$ cat config.mk
export PLATFORM = ihp-sg13g2
export DESIGN_NAME = load_align_unit
export DESIGN_NICKNAME = d
export VERILOG_FILES = /design/src/rtl/load_align_unit.sv
export SDC_FILE = /design/constraint.sdc
export NUM_CORES = 1
export LEC_CHECK = 0
export BUFFER_PORTS_ARGS = -buffer_cell sg13g2_buf_4
export CORE_AREA = 22 22 148 200
export CTS_BUF_LIST = sg13g2_buf_4 sg13g2_buf_8
export DETAILED_ROUTE_END_ITERATION = 12
export DIE_AREA = 0 0 170 222
export PLACE_DENSITY = 0.73
export SYNTH_ARGS = -nofsm -noshare
export SYNTH_HDL_FRONTEND = slang
export SYNTH_SLANG_ARGS = --single-unit
$ cat constraint.sdc
create_clock -name clk_in -period 4.52 [get_ports clk_in]
set_input_delay 0 -clock clk_in [delete_from_list [all_inputs] [get_ports clk_in]]
set_output_delay 0 -clock clk_in [all_outputs]
set_load 0.03 [all_outputs]
$ cat src/rtl/load_align_unit.sv
// Sequential load path between the MEM stage and the data-memory port: issues one or two
// aligned bus reads per load and returns the lane-extracted, sign- or zero-extended result.
module load_align_unit #(
  parameter int DATA_W           = 32,
  parameter int ADDR_W           = 32,
  parameter bit ALLOW_MISALIGNED = 1'b1
) (
  input  logic              clk_in,
  input  logic              rst_in,
  input  logic              req_valid_in,
  output logic              req_ready_out,
  input  logic [ADDR_W-1:0] addr_in,
  input  logic [1:0]        size_in,
  input  logic              signed_in,
  output logic              mem_req_valid_out,
  input  logic              mem_req_ready_in,
  output logic [ADDR_W-1:0] mem_addr_out,
  input  logic              mem_rdata_valid_in,
  input  logic [DATA_W-1:0] mem_rdata_in,
  output logic              rsp_valid_out,
  input  logic              rsp_ready_in,
  output logic [DATA_W-1:0] rsp_data_out,
  output logic              rsp_fault_out,
  output logic              rsp_split_out
);

  localparam int NB     = DATA_W / 8;
  localparam int LANE_W = $clog2(NB);
  localparam int CNT_W  = LANE_W + 2;

  typedef enum logic [2:0] {IDLE, REQ0, WAIT0, REQ1, WAIT1, RESP} state_t;

  state_t state_reg, state_next;

  logic [ADDR_W-1:0] addr_reg;
  logic [1:0]        size_reg;
  logic              signed_reg;
  logic              fault_reg;
  logic              split_reg;
  logic [DATA_W-1:0] lo_reg;
  logic [DATA_W-1:0] hi_reg;

  // Classify the incoming request: end_in is one past the last byte, relative to the beat.
  logic [LANE_W-1:0] lane_in;
  logic [CNT_W-1:0]  end_in;
  logic              illegal_in;
  logic              crossing_in;
  logic              fault_in;

  assign lane_in     = addr_in[LANE_W-1:0];
  assign end_in      = CNT_W'(lane_in) + (CNT_W'(1) << size_in);
  assign illegal_in  = (DATA_W == 32) && (size_in == 2'b11);
  assign crossing_in = end_in > CNT_W'(NB);
  assign fault_in    = illegal_in || (crossing_in && !ALLOW_MISALIGNED);

  logic [ADDR_W-1:0] base_addr;
  assign base_addr = {addr_reg[ADDR_W-1:LANE_W], {LANE_W{1'b0}}};

  always_ff @(posedge clk_in or posedge rst_in) begin
    if (rst_in) begin
      state_reg  <= IDLE;
      addr_reg   <= '0;
      size_reg   <= '0;
      signed_reg <= 1'b0;
      fault_reg  <= 1'b0;
      split_reg  <= 1'b0;
      lo_reg     <= '0;
      hi_reg     <= '0;
    end else begin
      state_reg <= state_next;
      if (state_reg == IDLE && req_valid_in) begin
        addr_reg   <= addr_in;
        size_reg   <= size_in;
        signed_reg <= signed_in;
        fault_reg  <= fault_in;
        split_reg  <= crossing_in && !fault_in;
        lo_reg     <= '0;
        hi_reg     <= '0;
      end
      if (state_reg == WAIT0 && mem_rdata_valid_in) begin
        lo_reg <= mem_rdata_in;
      end
      if (state_reg == WAIT1 && mem_rdata_valid_in) begin
        hi_reg <= mem_rdata_in;
      end
    end
  end

  // Extraction over the two-beat window; hi_reg stays zero for single-beat loads.
  logic [2*DATA_W-1:0] window;
  logic [LANE_W+2:0]   shamt;
  logic [DATA_W-1:0]   shifted;
  logic [DATA_W-1:0]   extended;
  logic [6:0]          kept_bits;
  logic                sign_bit;

  assign window    = {hi_reg, lo_reg};
  assign shamt     = {addr_reg[LANE_W-1:0], 3'b000};
  assign shifted   = DATA_W'(window >> shamt);
  assign kept_bits = 7'd8 << size_reg;

  always_comb begin
    sign_bit = shifted[DATA_W-1];
    unique case (size_reg)
      2'b00:   sign_bit = shifted[7];
      2'b01:   sign_bit = shifted[15];
      2'b10:   sign_bit = shifted[31];
      default: sign_bit = shifted[DATA_W-1];
    endcase
  end

  generate
    for (genvar gi = 0; gi < DATA_W; gi++) begin : g_ext
      assign extended[gi] = (7'(gi) < kept_bits) ? shifted[gi] : (signed_reg & sign_bit);
    end
  endgenerate

  always_comb begin
    state_next        = state_reg;
    req_ready_out     = 1'b0;
    mem_req_valid_out = 1'b0;
    mem_addr_out      = '0;
    rsp_valid_out     = 1'b0;
    rsp_data_out      = '0;
    rsp_fault_out     = 1'b0;
    rsp_split_out     = 1'b0;
    unique case (state_reg)
      IDLE: begin
        req_ready_out = 1'b1;
        if (req_valid_in) begin
          state_next = fault_in ? RESP : REQ0;
        end
      end
      REQ0: begin
        mem_req_valid_out = 1'b1;
        mem_addr_out      = base_addr;
        if (mem_req_ready_in) begin
          state_next = WAIT0;
        end
      end
      WAIT0: begin
        if (mem_rdata_valid_in) begin
          state_next = split_reg ? REQ1 : RESP;
        end
      end
      REQ1: begin
        mem_req_valid_out = 1'b1;
        mem_addr_out      = base_addr + ADDR_W'(NB);
        if (mem_req_ready_in) begin
          state_next = WAIT1;
        end
      end
      WAIT1: begin
        if (mem_rdata_valid_in) begin
          state_next = RESP;
        end
      end
      RESP: begin
        rsp_valid_out = 1'b1;
        rsp_data_out  = fault_reg ? '0 : extended;
        rsp_fault_out = fault_reg;
        rsp_split_out = split_reg;
        if (rsp_ready_in) begin
          state_next = IDLE;
        end
      end
      default: state_next = IDLE;
    endcase
  end

endmodule

Yosys cells after proc, flatten, opt, wreduce, memory -nomap -nowiden. Index checks and enable logic that the tools add are counted.

Add/subtract/negate cells: 2. $lt $le $gt $ge: 33. Eq/ne operators: 13. Shift operators: 3. Muxes and demuxes: 53. Bitwise operators: 1. Reduce and logical (&&, ||, !) cells: 11.

Operators with widths (number): $mux 32 (5); $lt 5x7->1 const A (16); $pmux 32 s2 (1); $shr 64x5->32 (1); $lt 4x7->1 const A (8); $mux 1 (37); $add 32x3->32 const B (1); $lt 3x7->1 const A (4); $mux 3 (8); $pmux 3 s6 (1); $lt 1x7->1 const A (2); $lt 2x7->1 const A (2); $ne 2x2->1 const B (6); $shl 4x2->7 const A (1); $eq 3x2->1 const B (2); $eq 3x3->1 const B (2); $reduce_and 6->1 (1); $add 2x4->4 (1); $gt 4x3->1 const B (1); $logic_and 1x1->1 (4); $reduce_bool 2->1 (2); $shl 1x2->4 const A (1); $eq 3x1->1 const B (1); $logic_not 3->1 (1); other kinds (7) (7).

Bits in registers: 104. Input port bits: 73. Output and inout port bits: 69. Word-level logic and storage cells: 124.

Longest topological paths before layout. Gate-level depths: netlist of the first run.

Depth in word-level cells: 6. Depth in mapped cells: 8. Gate-level depth less buffers: 4.

Worst setup path after synthesis of the first run. OpenSTA, ideal clock, no wires.

Path type: reg-to-reg. Start point: register state_reg[1]. End point: register hi_reg[1]. Setup time: 0.124 ns. Arrival time: 1.175 ns. Required time: 4.396 ns. Path slack: 3.221 ns. Stages on the path, launching flop included: 9. Buffers on the path: 4. Clock period less this slack: 1.299 ns. Cell sequence: dfrbpq_1 -> buf_8 -> nor3_1 -> nand2_1 -> buf_1 -> buf_2 -> buf_1 -> nand3_1 -> o21ai_1.

Word-level cells in the longest chain between the ends: 3. Elaborated cells on any way between the ends: 6. Those cells by class: eq/ne (1); mux (1); reduce/logical (4).

Ends and longest elaborated chain: from (decl) (line 33) `state_t state_reg, state_next;`; from (signal assigned) (line 70) `state_reg <= state_next;`; $eq 3x3->1 / $logic_not 3->1 (equally long branches) (line 83, 71); $logic_and 1x1->1 (on tied branches) (line 83, 71); $mux 32 / $reduce_bool 2->1 (equally long branches); to (signal assigned) (line 84) `hi_reg <= mem_rdata_in;`; to (decl) (line 41) `logic [DATA_W-1:0] hi_reg;`.

Several ways; a longest one is shown, not always the timed one. A chain may end at the register's enable or synchronous reset.

Worst setup path in the final report of the first run.
Start point: register addr_reg[0]. End point: output rsp_data_out[14].

Word-level cells in the longest chain between the ends: 6.

Ends and longest elaborated chain: from (decl) (line 35) `logic [ADDR_W-1:0] addr_reg;`; from (signal assigned) (line 72) `addr_reg <= addr_in;`; $shr 64x5->32 * (line 99) `assign shifted = DATA_W'(window >> shamt);`; $pmux 1 s2 (line 104) `unique case (size_reg)`; $and 1x1->1 (line 114) `assign extended[gi] = (7'(gi) < kept_bits) ? shifted[gi] : (signed_reg & sign_bit);`; $mux 1 * (line 114); $mux 32 * (line 160) `rsp_data_out = fault_reg ? '0 : extended;`; $mux 32 * (line 127) `unique case (state_reg)`; to (decl) (line 22) `output logic [DATA_W-1:0] rsp_data_out,`.

Every way passes the cells marked *; elsewhere a longest branch is shown, timed or not.

==> qor.yml, run 1 <==
setup_path:
  worst-r2r-setup-slack_ps: 2670
  cp_data_required_time_ps: 4520
  critPathCaptureType: "output port"
  crit_path_start_kind: "register"
  path_class: "reg2out"
  path_max_fanout: 8
  cp.arrival_ps: 1880
outcome:
  violations: "fanout limit"
  status: "complete, but fails checks"
floorplan:
  initial_core_util_pct: 48.4
  die_area_mm2: 0.0377
  num_tap_cells: 0
  num_rows: 46
  fp.dieH_um: 222
  num_io_pins: 142
  die_x_um: 170
  fp.coreArea_mm2: 0.0219
clock_network:
  cts_setup_buffers: 0
  cts_buffers: 17
  cts_tree: "built"
  cts_sinks: 96
  postCtsHoldBufs: 68
  clockRootBuffer: "buf_8"
  cts_buffer_depth: 2
  clkSlewWorstSetupHoldPaths_ps: 30
  clock_latency_ps: 230
  cts_resized: 0
  htree_levels: 4
power:
  vdd_drop_max_mv: 4.38
  p_leak_nw: 608
  swShare_pct: 29.3
  powerDensity_mw_per_mm2: 265
  pwr-share-comb_pct: 39.8
  p_clk_share_pct: 12.6
  p_int_mw: 2.65
  power_frac_seq_pct: 47.5
  p_sw_mw: 1.10
sta:
  layout_setup_ws_ps: 2640
  worstMarginPinSlew_ps: 564
  setup_tns_ps: 0
  drv_slew: 0
  rsz0062_at_grt: "no"
  max_freq_ghz: 0.532
  relSlewSlack_pct: 77.5
  fin_worst_skew_ps: 3.17
  drv_fanout: 1
  hold_viol_final: 0
  finalCriticalPeriod_ps: 1880
  setup_violations: 0
  hold_slack_ps: 34.0
  fin_crit_sh_pct: 41.6
placement:
  dpl_cell_area_mm2: 0.0126
  io_buffers: 139
  post-dp-hpwl_mm: 19.8
  gp_congestion: 0.554
  dp_slack_ps: 2720
routing:
  avgRoutedWirePerCell_um: 29.3
  dr_wl_metal4_mm: 1.20
  highest_layer: "Metal4"
  wl_metal3_mm: 10.6
  ant_nets: 0
  routed_wl_mm: 24.9
  wl_metal2_mm: 13.1
  drc: 0
  via_per_inst: 6.42
  num_vias: 5456
  firstDrtPassIters: 4
  drtIter0Drc: 283
yosys:
  post-synth-top-area-fraction_pct: 44.5
  synth-seq-cells: 96
  yosysSeqAreaShare_pct: 44.5
  syn_inst: 610
  synth_area_leaders: "dfrbpq_1, mux4_1, o21ai_1"
  yosysTopAreaCell: "dfrbpq_1"
  synth_area_mm2: 0.0106
  ys_types: 31
  synth_area_per_cell_um2: 17.3
  ys_dominant_reg_cell: "dfrbpq_1"
  yosysWarnings: 1
grt:
  grt_remaining_overflow: 0
  grt_pass1_vias: 5451
  antenna_found_initial: 0
  grt_first_pass_wirelength_mm: 37.9
  grt.total_usage_pct: 8.83
  grt_max_degree: 17
finish:
  nets: 925
  final_cell_mix: "buf_4, dfrbpq_1, o21ai_1"
  drive_gt1_share_pct: 18.8
  layout-area-overhead-vs-synth_pct: 33.6
  antenna_cells: 0
  final_cell_area_mm2: 0.0141
  layout_commonest_cell: "buf_4"
hold_path:
  hold_path_class: "in2reg"
run:
  cap_violations: 0
[per-stage QoR]
stage	cells	power, mW	utilization [%]
final	850	3.74	64.6
after global routing	850	3.92	64.6
after CTS	850	3.75	64.6
after detailed placement	765	3.23	57.7
after global placement	765	3.19	57.7
after floorplan	611	2.81	-
[cell type report]
| class | instances | area [um2] |
|---|---|---|
| multi-input combinational | 409 | 5100 |
| timing repair buffer | 283 | 3680 |
| tie | 2 | 14.5 |
| sequential | 96 | 4700 |
| fill | 1014 | 7740 |
| inverter | 43 | 234 |
| clock buffer | 17 | 401 |
[cells in the mapped netlist (all sizes together) (2+ instances only)]
library cell  instances
o21ai                81
nor2                 22
nor3                  6
or3                  11
dfrbpq               96
and2                  8
nor4                  2
nor2b                11
xnor2                 7
a21o                  9
a21oi                19
mux4                 29
or2                   2
nand2b                5
nand2                47
and3                  6
nand4                17
inv                  43
and4                  6
nand3                65
buf                  61
nand3b                6
xor2                  7
or4                   2
mux2                 40
[power by group through the flow]
| stage | sequential [mW] | clock, mW | combinational, mW |
|---|---|---|---|
| 3_3_place_gp | 1.78 | 0 | 1.42 |
| 4_1_cts | 1.78 | 0.484 | 1.49 |
| 5_1_grt | 1.81 | 0.513 | 1.59 |
| 2_1_floorplan | 1.69 | 0 | 1.12 |
| 6_report | 1.78 | 0.473 | 1.49 |
| 3_5_place_dp | 1.79 | 0 | 1.44 |
[layer usage]
layer   vias up  track usage (%)
Metal2     2537             23.3
Metal3      179             12.9
Metal5        -                0
Metal4        0            0.484
Metal1     2740                -
[cell families after synthesis]
| kind of cell | Yosys count | synth area share (%) |
|---|---|---|
| mux | 69 | 17.3 |
| buf+inv | 104 | 7.29 |
| compound gates | 110 | 9.76 |
| simple gates | 216 | 19.2 |
| xor+xnor | 14 | 1.92 |
| flops | 96 | 44.5 |
| other cells | 1 | 0.0686 |
[critical path: stages, from the launching register on]
cell      delay [ps]
dfrbpq_1         270
buf_1            250
buf_1            240
buf_1            350
mux4_1           310
a21o_1           130
buf_4            100
[path summary, 6_finish.rpt]
kind	cells after the start	to	startpoint
min reg2reg	2	hi_reg[18]	hi_reg[18]
max in group asynchronous	6	lo_reg[5]	rst_in
min in group asynchronous	2	hi_reg[14]	rst_in
max reg2reg	10	lo_reg[18]	state_reg[2]
min	3	state_reg[0]	mem_rdata_valid_in
max	6	rsp_data_out[14]	addr_reg[0]
Power figures use the tool's default switching activity.
==> run 2: changes to the inputs <==
==> constraint.sdc (replaced) <==
create_clock -name clk_in -period 1.95 [get_ports clk_in]
set_input_delay 0 -clock clk_in [delete_from_list [all_inputs] [get_ports clk_in]]
set_output_delay 0 -clock clk_in [all_outputs]
set_load 0.03 [all_outputs]
==> run 2 against run 1 <==
The run still ends with fanout limit unresolved; global-route usage is 0.14 points higher; hold slack worse by 19 ps; critical path depth stayed put; non-clock buffer count is 3 higher; sequential cell count stayed put; clock power is 130% higher; register-to-register slack worse by 2200 ps; clock skew is 0.80 ps higher; final cell count is 0.35% higher; total power is 130% higher; utilization is 0.16 points higher; sequential power is 130% higher; largest cell class unchanged.
==> qor.yml, run 2 (same netlist as run 1, synthesis figures left out) <==
finish:
  layout-area-overhead-vs-synth_pct: 33.9
  layout_commonest_cell: "buf_4"
  antenna_cells: 0  # unchanged
  final_cell_mix: "buf_4, dfrbpq_1, o21ai_1"
  n_fill_cell: 1005  # -0.89%
  drive_gt1_share_pct: 19.2  # +0.40 points
  nets: 928  # +0.32%
  final_util_pct: 64.8  # +0.16 points
setup_path:
  cp_data_required_time_ps: 1950  # -2570 ps
  critPathCaptureType: "output port"
  reg2reg_from: "state_reg[2]"
  worst-r2r-setup-slack_ps: 480  # -2190 ps
  crit_path_start_kind: "register"
  cp.arrival_ps: 1770  # -110 ps
  reg2regPathDepth: 6  # -4
  r2r_end: "addr_reg[25]"
  path_max_fanout: 8  # unchanged
  path_class: "reg2out"
floorplan:
  fp.dieH_um: 222  # unchanged
  num_io_pins: 142  # unchanged
  initial_core_util_pct: 48.4  # unchanged
  num_rows: 46  # unchanged
  num_tap_cells: 0  # unchanged
  die_x_um: 170  # unchanged
  fp.coreArea_mm2: 0.0219  # unchanged
  die_area_mm2: 0.0377  # unchanged
power:
  p_leak_nw: 610  # +0.38%
  powerDensity_mw_per_mm2: 614  # +130%
  vdd_drop_max_mv: 10.9  # +150%
sta:
  setup_violations: 0  # unchanged
  finalCriticalPeriod_ps: 1770
  drv_slew: 0  # unchanged
  worstMarginPinSlew_ps: 488  # -75.8 ps
  hold_viol_final: 0  # unchanged
  max_freq_ghz: 0.565
  drv_fanout: 1  # unchanged
  setup_tns_ps: 0  # unchanged
  relSlewSlack_pct: 80.5  # +3.0 points
  fin_crit_sh_pct: 90.8
  layout_setup_ws_ps: 180  # -2460 ps
  rsz0062_at_grt: "no"
  fin_worst_skew_ps: 3.97  # +0.801 ps
grt:
  grt.total_usage_pct: 8.97  # +0.14 points
  grt_max_degree: 17  # unchanged
  grt_first_pass_wirelength_mm: 38.4  # +1.2%
  antenna_found_initial: 0  # unchanged
  grt_pass1_vias: 5480  # +0.53%
  grt_remaining_overflow: 0  # unchanged
clock_network:
  cts_resized: 0  # unchanged
  clock_latency_ps: 230  # about the same
  cts_buffers: 17  # unchanged
  clkSlewWorstSetupHoldPaths_ps: 30  # about the same
  postCtsHoldBufs: 68  # unchanged
  cts_sinks: 96  # unchanged
  cts_setup_buffers: 0  # unchanged
  cts_buffer_depth: 2  # unchanged
  cts_tree: "built"
  htree_levels: 4  # unchanged
  clockRootBuffer: "buf_8"
routing:
  avgRoutedWirePerCell_um: 29.0  # -1.1%
  wl_metal3_mm: 10.9  # +2.3%
  routed_wl_mm: 24.7  # -0.76%
  ant_nets: 0  # unchanged
  drtIter0Drc: 290  # +2.5%
  num_vias: 5346  # -2.0%
  firstDrtPassIters: 4  # unchanged
  wl_metal2_mm: 13.3  # +1.9%
  drc: 0  # unchanged
  dr_wl_metal4_um: 529  # -56%
  via_per_inst: 6.27  # -2.4%
hold_path:
  holdPathEnd: "state_reg[0]"
  holdPathStages: 3  # unchanged
  hold_start: "mem_rdata_valid_in"
  hold_path_class: "in2reg"
placement:
  dp_slack_ps: 442  # -2270 ps
  post-dp-hpwl_mm: 19.9  # +0.53%
  gp_congestion: 0.558  # +0.63%
  io_buffers: 139  # unchanged
run:
  cap_violations: 0  # unchanged
outcome:
  status: "complete, but fails checks"
  violations: "fanout limit"
[run 2: cell count changes in the layout (fill, tap and decap cells not counted)]
| cell | before | now |
|---|---|---|
| buf_4 | 139 | 140 |
| buf_1 | 76 | 75 |
| buf_2 | 0 | 3 |
[run 2: how the worst max path moves through the flow]
stage                      start               end  slack [ps]  cells past startpoint
floorplan                 rst_in       addr_reg[0]          90                      1
global placement    state_reg[0]  rsp_data_out[12]         500                      6
detailed placement  state_reg[0]  rsp_data_out[14]         440                      6
CTS                 state_reg[0]  rsp_data_out[14]         190                      6
global route        state_reg[0]  rsp_data_out[14]          30                      6
finish              state_reg[0]  rsp_data_out[14]         180                      6
[run 2: area by class of cell]
| cell class | instances | area (um2) | area share (%) |
|---|---|---|---|
| sequential | 96 | 4700 | 33.2 |
| tie | 2 | 14.5 | 0.102 |
| inverter | 43 | 234 | 1.65 |
| multi-input combinational | 409 | 5100 | 36.0 |
| clock buffer | 17 | 401 | 2.83 |
| timing repair buffer | 286 | 3710 | 26.2 |
[run 2: power by group]
group	total [mW]	switching, mW	internal [mW]
registers	4.12	0.475	3.64
clock network	1.11	0.472	0.635
logic	3.47	1.60	1.87
[run 2: metal layers]
metal / GRT usage, % / share of wire, %
Metal2: 23.8 / 54
Metal3: 13.4 / 44
Metal4: 0 / 2.1
Metal5: 0 / 0
[run 2: critical path, cell delays in order (launching register included)]
cell,delay [ps]
dfrbpq_1,210
buf_2,140
nand3b_1,150
or2_1,240
nor4_2,460
a21o_1,200
buf_4,130
[run 2: stage by stage]
| stage | total power, mW | hold slack (ps) | instance area, um2 | cells |
|---|---|---|---|---|
| after floorplan | 6.52 | 111 | 10600 | 611 |
| after global placement | 7.41 | 178 | 12700 | 768 |
| after detailed placement | 7.50 | 178 | 12700 | 768 |
| after CTS | 8.72 | 7.01 | 14200 | 853 |
| after global routing | 9.12 | 14.8 | 14200 | 853 |
| final | 8.70 | 15.5 | 14200 | 853 |
==> run 3: changes to the inputs <==
--- a/config.mk
+++ b/config.mk
@@ -6,11 +6,13 @@
 export NUM_CORES = 1
 export LEC_CHECK = 0
 export BUFFER_PORTS_ARGS = -buffer_cell sg13g2_buf_4
-export CORE_AREA = 22 22 148 200
+export CELL_PAD_IN_SITES_DETAIL_PLACEMENT = 1
+export CELL_PAD_IN_SITES_GLOBAL_PLACEMENT = 1
+export CORE_AREA = 22 22 153 208
 export CTS_BUF_LIST = sg13g2_buf_4 sg13g2_buf_8
 export DETAILED_ROUTE_END_ITERATION = 12
-export DIE_AREA = 0 0 170 222
-export PLACE_DENSITY = 0.73
+export DIE_AREA = 0 0 175 230
+export PLACE_DENSITY = 0.82
 export SYNTH_ARGS = -nofsm -noshare
 export SYNTH_HDL_FRONTEND = slang
 export SYNTH_SLANG_ARGS = --single-unit
==> run 3 against run 2 <==
The run still ends with fanout limit unresolved; global-route usage is 0.63 points higher; maximum frequency is 3.3% higher; final cell count is 0.70% higher; clock-buffer cell count stayed put; register-to-register slack worse by 20 ps; final area is 0.28% higher; first-iteration DRC count is 12% higher; combinational power is 2% higher; largest cell class unchanged.
==> qor.yml, run 3 (same netlist as run 1, synthesis figures left out) <==
sta:
  setup_violations: 0  # unchanged
  drv_fanout: 1  # unchanged
  relSlewSlack_pct: 85.5  # +4.9 points
  fin_crit_sh_pct: 87.9  # -2.9 points
  hold_viol_final: 0  # unchanged
  fin_worst_skew_ps: 4.78  # +0.809 ps
  finalCriticalPeriod_ps: 1710  # -55.9 ps
  rsz0062_at_grt: "no"
  worstMarginPinSlew_ps: 365  # -123 ps
  setup_tns_ps: 0  # unchanged
  max_freq_ghz: 0.583  # +3.3%
  drv_slew: 0  # unchanged
routing:
  drc: 0  # unchanged
  ant_nets: 0  # unchanged
  dr_wl_metal4_um: 725  # +37%
  num_vias: 5488  # +2.7%
  routed_wl_mm: 28.2  # +14%
  wl_metal3_mm: 10.9  # about the same
  avgRoutedWirePerCell_um: 32.8  # +13%
  firstDrtPassIters: 4  # unchanged
  wl_metal2_mm: 16.6  # +25%
  drtIter0Drc: 325  # +12%
  via_per_inst: 6.39  # +1.9%
placement:
  gp_congestion: 0.573  # +2.8%
  io_buffers: 139  # unchanged
  post-dp-hpwl_mm: 22.1  # +11%
  dp_cells: 773  # +0.65%
power:
  p_leak_nw: 659  # +8.1%
  pwr-share-comb_pct: 40.1  # +0.2 points
  swShare_pct: 30.0  # +0.71 points
  powerDensity_mw_per_mm2: 619  # +0.80%
  power_frac_seq_pct: 47.1  # -0.3 points
  p_int_mw: 6.15  # about the same
  p_sw_mw: 2.64  # +3.5%
  vdd_drop_max_mv: 10.6  # -2.0%
  p_clk_share_pct: 12.8  # about the same
outcome:
  violations: "fanout limit"
  status: "complete, but fails checks"
floorplan:
  num_io_pins: 142  # unchanged
  fp.coreArea_mm2: 0.0242  # +11%
  num_rows: 49  # +6.5%
  fp.dieH_um: 230  # +3.6%
  die_area_mm2: 0.0403  # +6.7%
  num_tap_cells: 0  # unchanged
  initial_core_util_pct: 43.7  # -4.6 points
  die_x_um: 175  # +2.9%
setup_path:
  cpPeakStageDelay_ps: 300  # -160 ps
  path_buf_inv: 4  # +2
  crit_path_start_kind: "register"
  cp_slowest_cell: "mux4_1"
  cp_data_required_time_ps: 1950  # about the same
  critPathTopFamily: "buffers and inverters"
  worstPathCellList: "buf_1, buf_1, buf_1, mux4_1, nand2_1, nand2_1, buf_4"
  path_class: "reg2out"
  cp.arrival_ps: 1710  # -60 ps
  critPathCaptureType: "output port"
  path_max_fanout: 8  # unchanged
  critical_path.most_common_cell: "buf_1"
finish:
  drive_gt1_share_pct: 19.1  # -0.13 points
  layout-area-overhead-vs-synth_pct: 34.3
  nets: 934  # +0.65%
  finalNonFillerCells: 859  # +0.70%
  final_cell_mix: "buf_4, dfrbpq_1, buf_1"
  layout_commonest_cell: "buf_4"
  antenna_cells: 0  # unchanged
clock_network:
  cts_buffers: 17  # unchanged
  clockRootBuffer: "buf_8"
  cts_buffer_depth: 2  # unchanged
  cts_tree: "built"
  htree_levels: 4  # unchanged
  cts_sinks: 96  # unchanged
  clkSlewWorstSetupHoldPaths_ps: 30  # about the same
  cts_resized: 0  # unchanged
  clock_latency_ps: 230  # about the same
grt:
  grt_remaining_overflow: 0  # unchanged
  grt_first_pass_wirelength_mm: 43.1  # +12%
  antenna_found_initial: 0  # unchanged
  grt_pass1_vias: 5849  # +6.7%
  grt.total_usage_pct: 9.61  # +0.63 points
  grt_max_degree: 17  # unchanged
hold_path:
  hold_path_class: "in2reg"
run:
  cap_violations: 0  # unchanged
[run 3: changes by cell type in the layout (fill, tap and decap cells not counted)]
cell / change
buf_1: +7
buf_2: -1
buf_4: +1
dlygate4sd3_1: -1
[run 3: routing by layer]
layer	vias up	GRT usage, %	part of all wire (%)
Metal1	2766	-	-
Metal4	0	0.484	2.6
Metal2	2632	27.0	59
Metal3	90	12.9	38
Metal5	-	0	0
[run 3: area by class of cell]
| class | instances | area (um2) |
|---|---|---|
| tie | 2 | 14.5 |
| sequential | 96 | 4700 |
| inverter | 43 | 234 |
| multi-input combinational | 409 | 5100 |
| fill | 1529 | 9980 |
| timing repair buffer | 292 | 3750 |
| clock buffer | 17 | 401 |
[run 3: tightest hold or removal path, cell delays in order]
cell,delay [ps]
buf_4,60
inv_1,70
o21ai_1,80
[run 3: final timing paths]
path / from / end / slack, ps / depth (start not counted)
worst max-delay path: addr_reg[1] / rsp_data_out[28] / 240 / 7
worst max register to register: state_reg[1] / lo_reg[12] / 460 / 7
worst min register to register: hi_reg[17] / hi_reg[17] / 290 / 2
worst min-delay path: mem_rdata_in[7] / hi_reg[7] / 20 / 3
max in group asynchronous: rst_in / lo_reg[13] / 1280 / 4
min in group asynchronous: rst_in / lo_reg[3] / 310 / 3
[run 3: metrics by stage]
step	area [um2]	power, mW	hold slack [ps]	setup slack, ps	utilization (%)
after floorplan	10600	6.52	111	87.2	-
after global placement	12700	7.43	179	421	52.5
after detailed placement	12700	7.58	187	337	52.5
after CTS	14200	8.81	1.72	80.9	58.7
after global routing	14200	9.21	10.2	68.0	58.7
final	14200	8.79	15.5	236	58.7
[run 3: repair_timing]
action	4_1_cts	5_1_grt
hold buffers	67	0
setup buffers	0	2
endpoints found under the setup margin	0	1
hold endpoints to repair	89	0
[run 3: power groups by stage]
| stage | clock (mW) | sequential, mW | combinational, mW |
|---|---|---|---|
| CTS | 1.14 | 4.13 | 3.54 |
| floorplan | 0 | 3.92 | 2.60 |
| global placement | 0 | 4.12 | 3.31 |
| detailed placement | 0 | 4.16 | 3.43 |
| finish | 1.12 | 4.14 | 3.53 |
| global route | 1.21 | 4.21 | 3.79 |
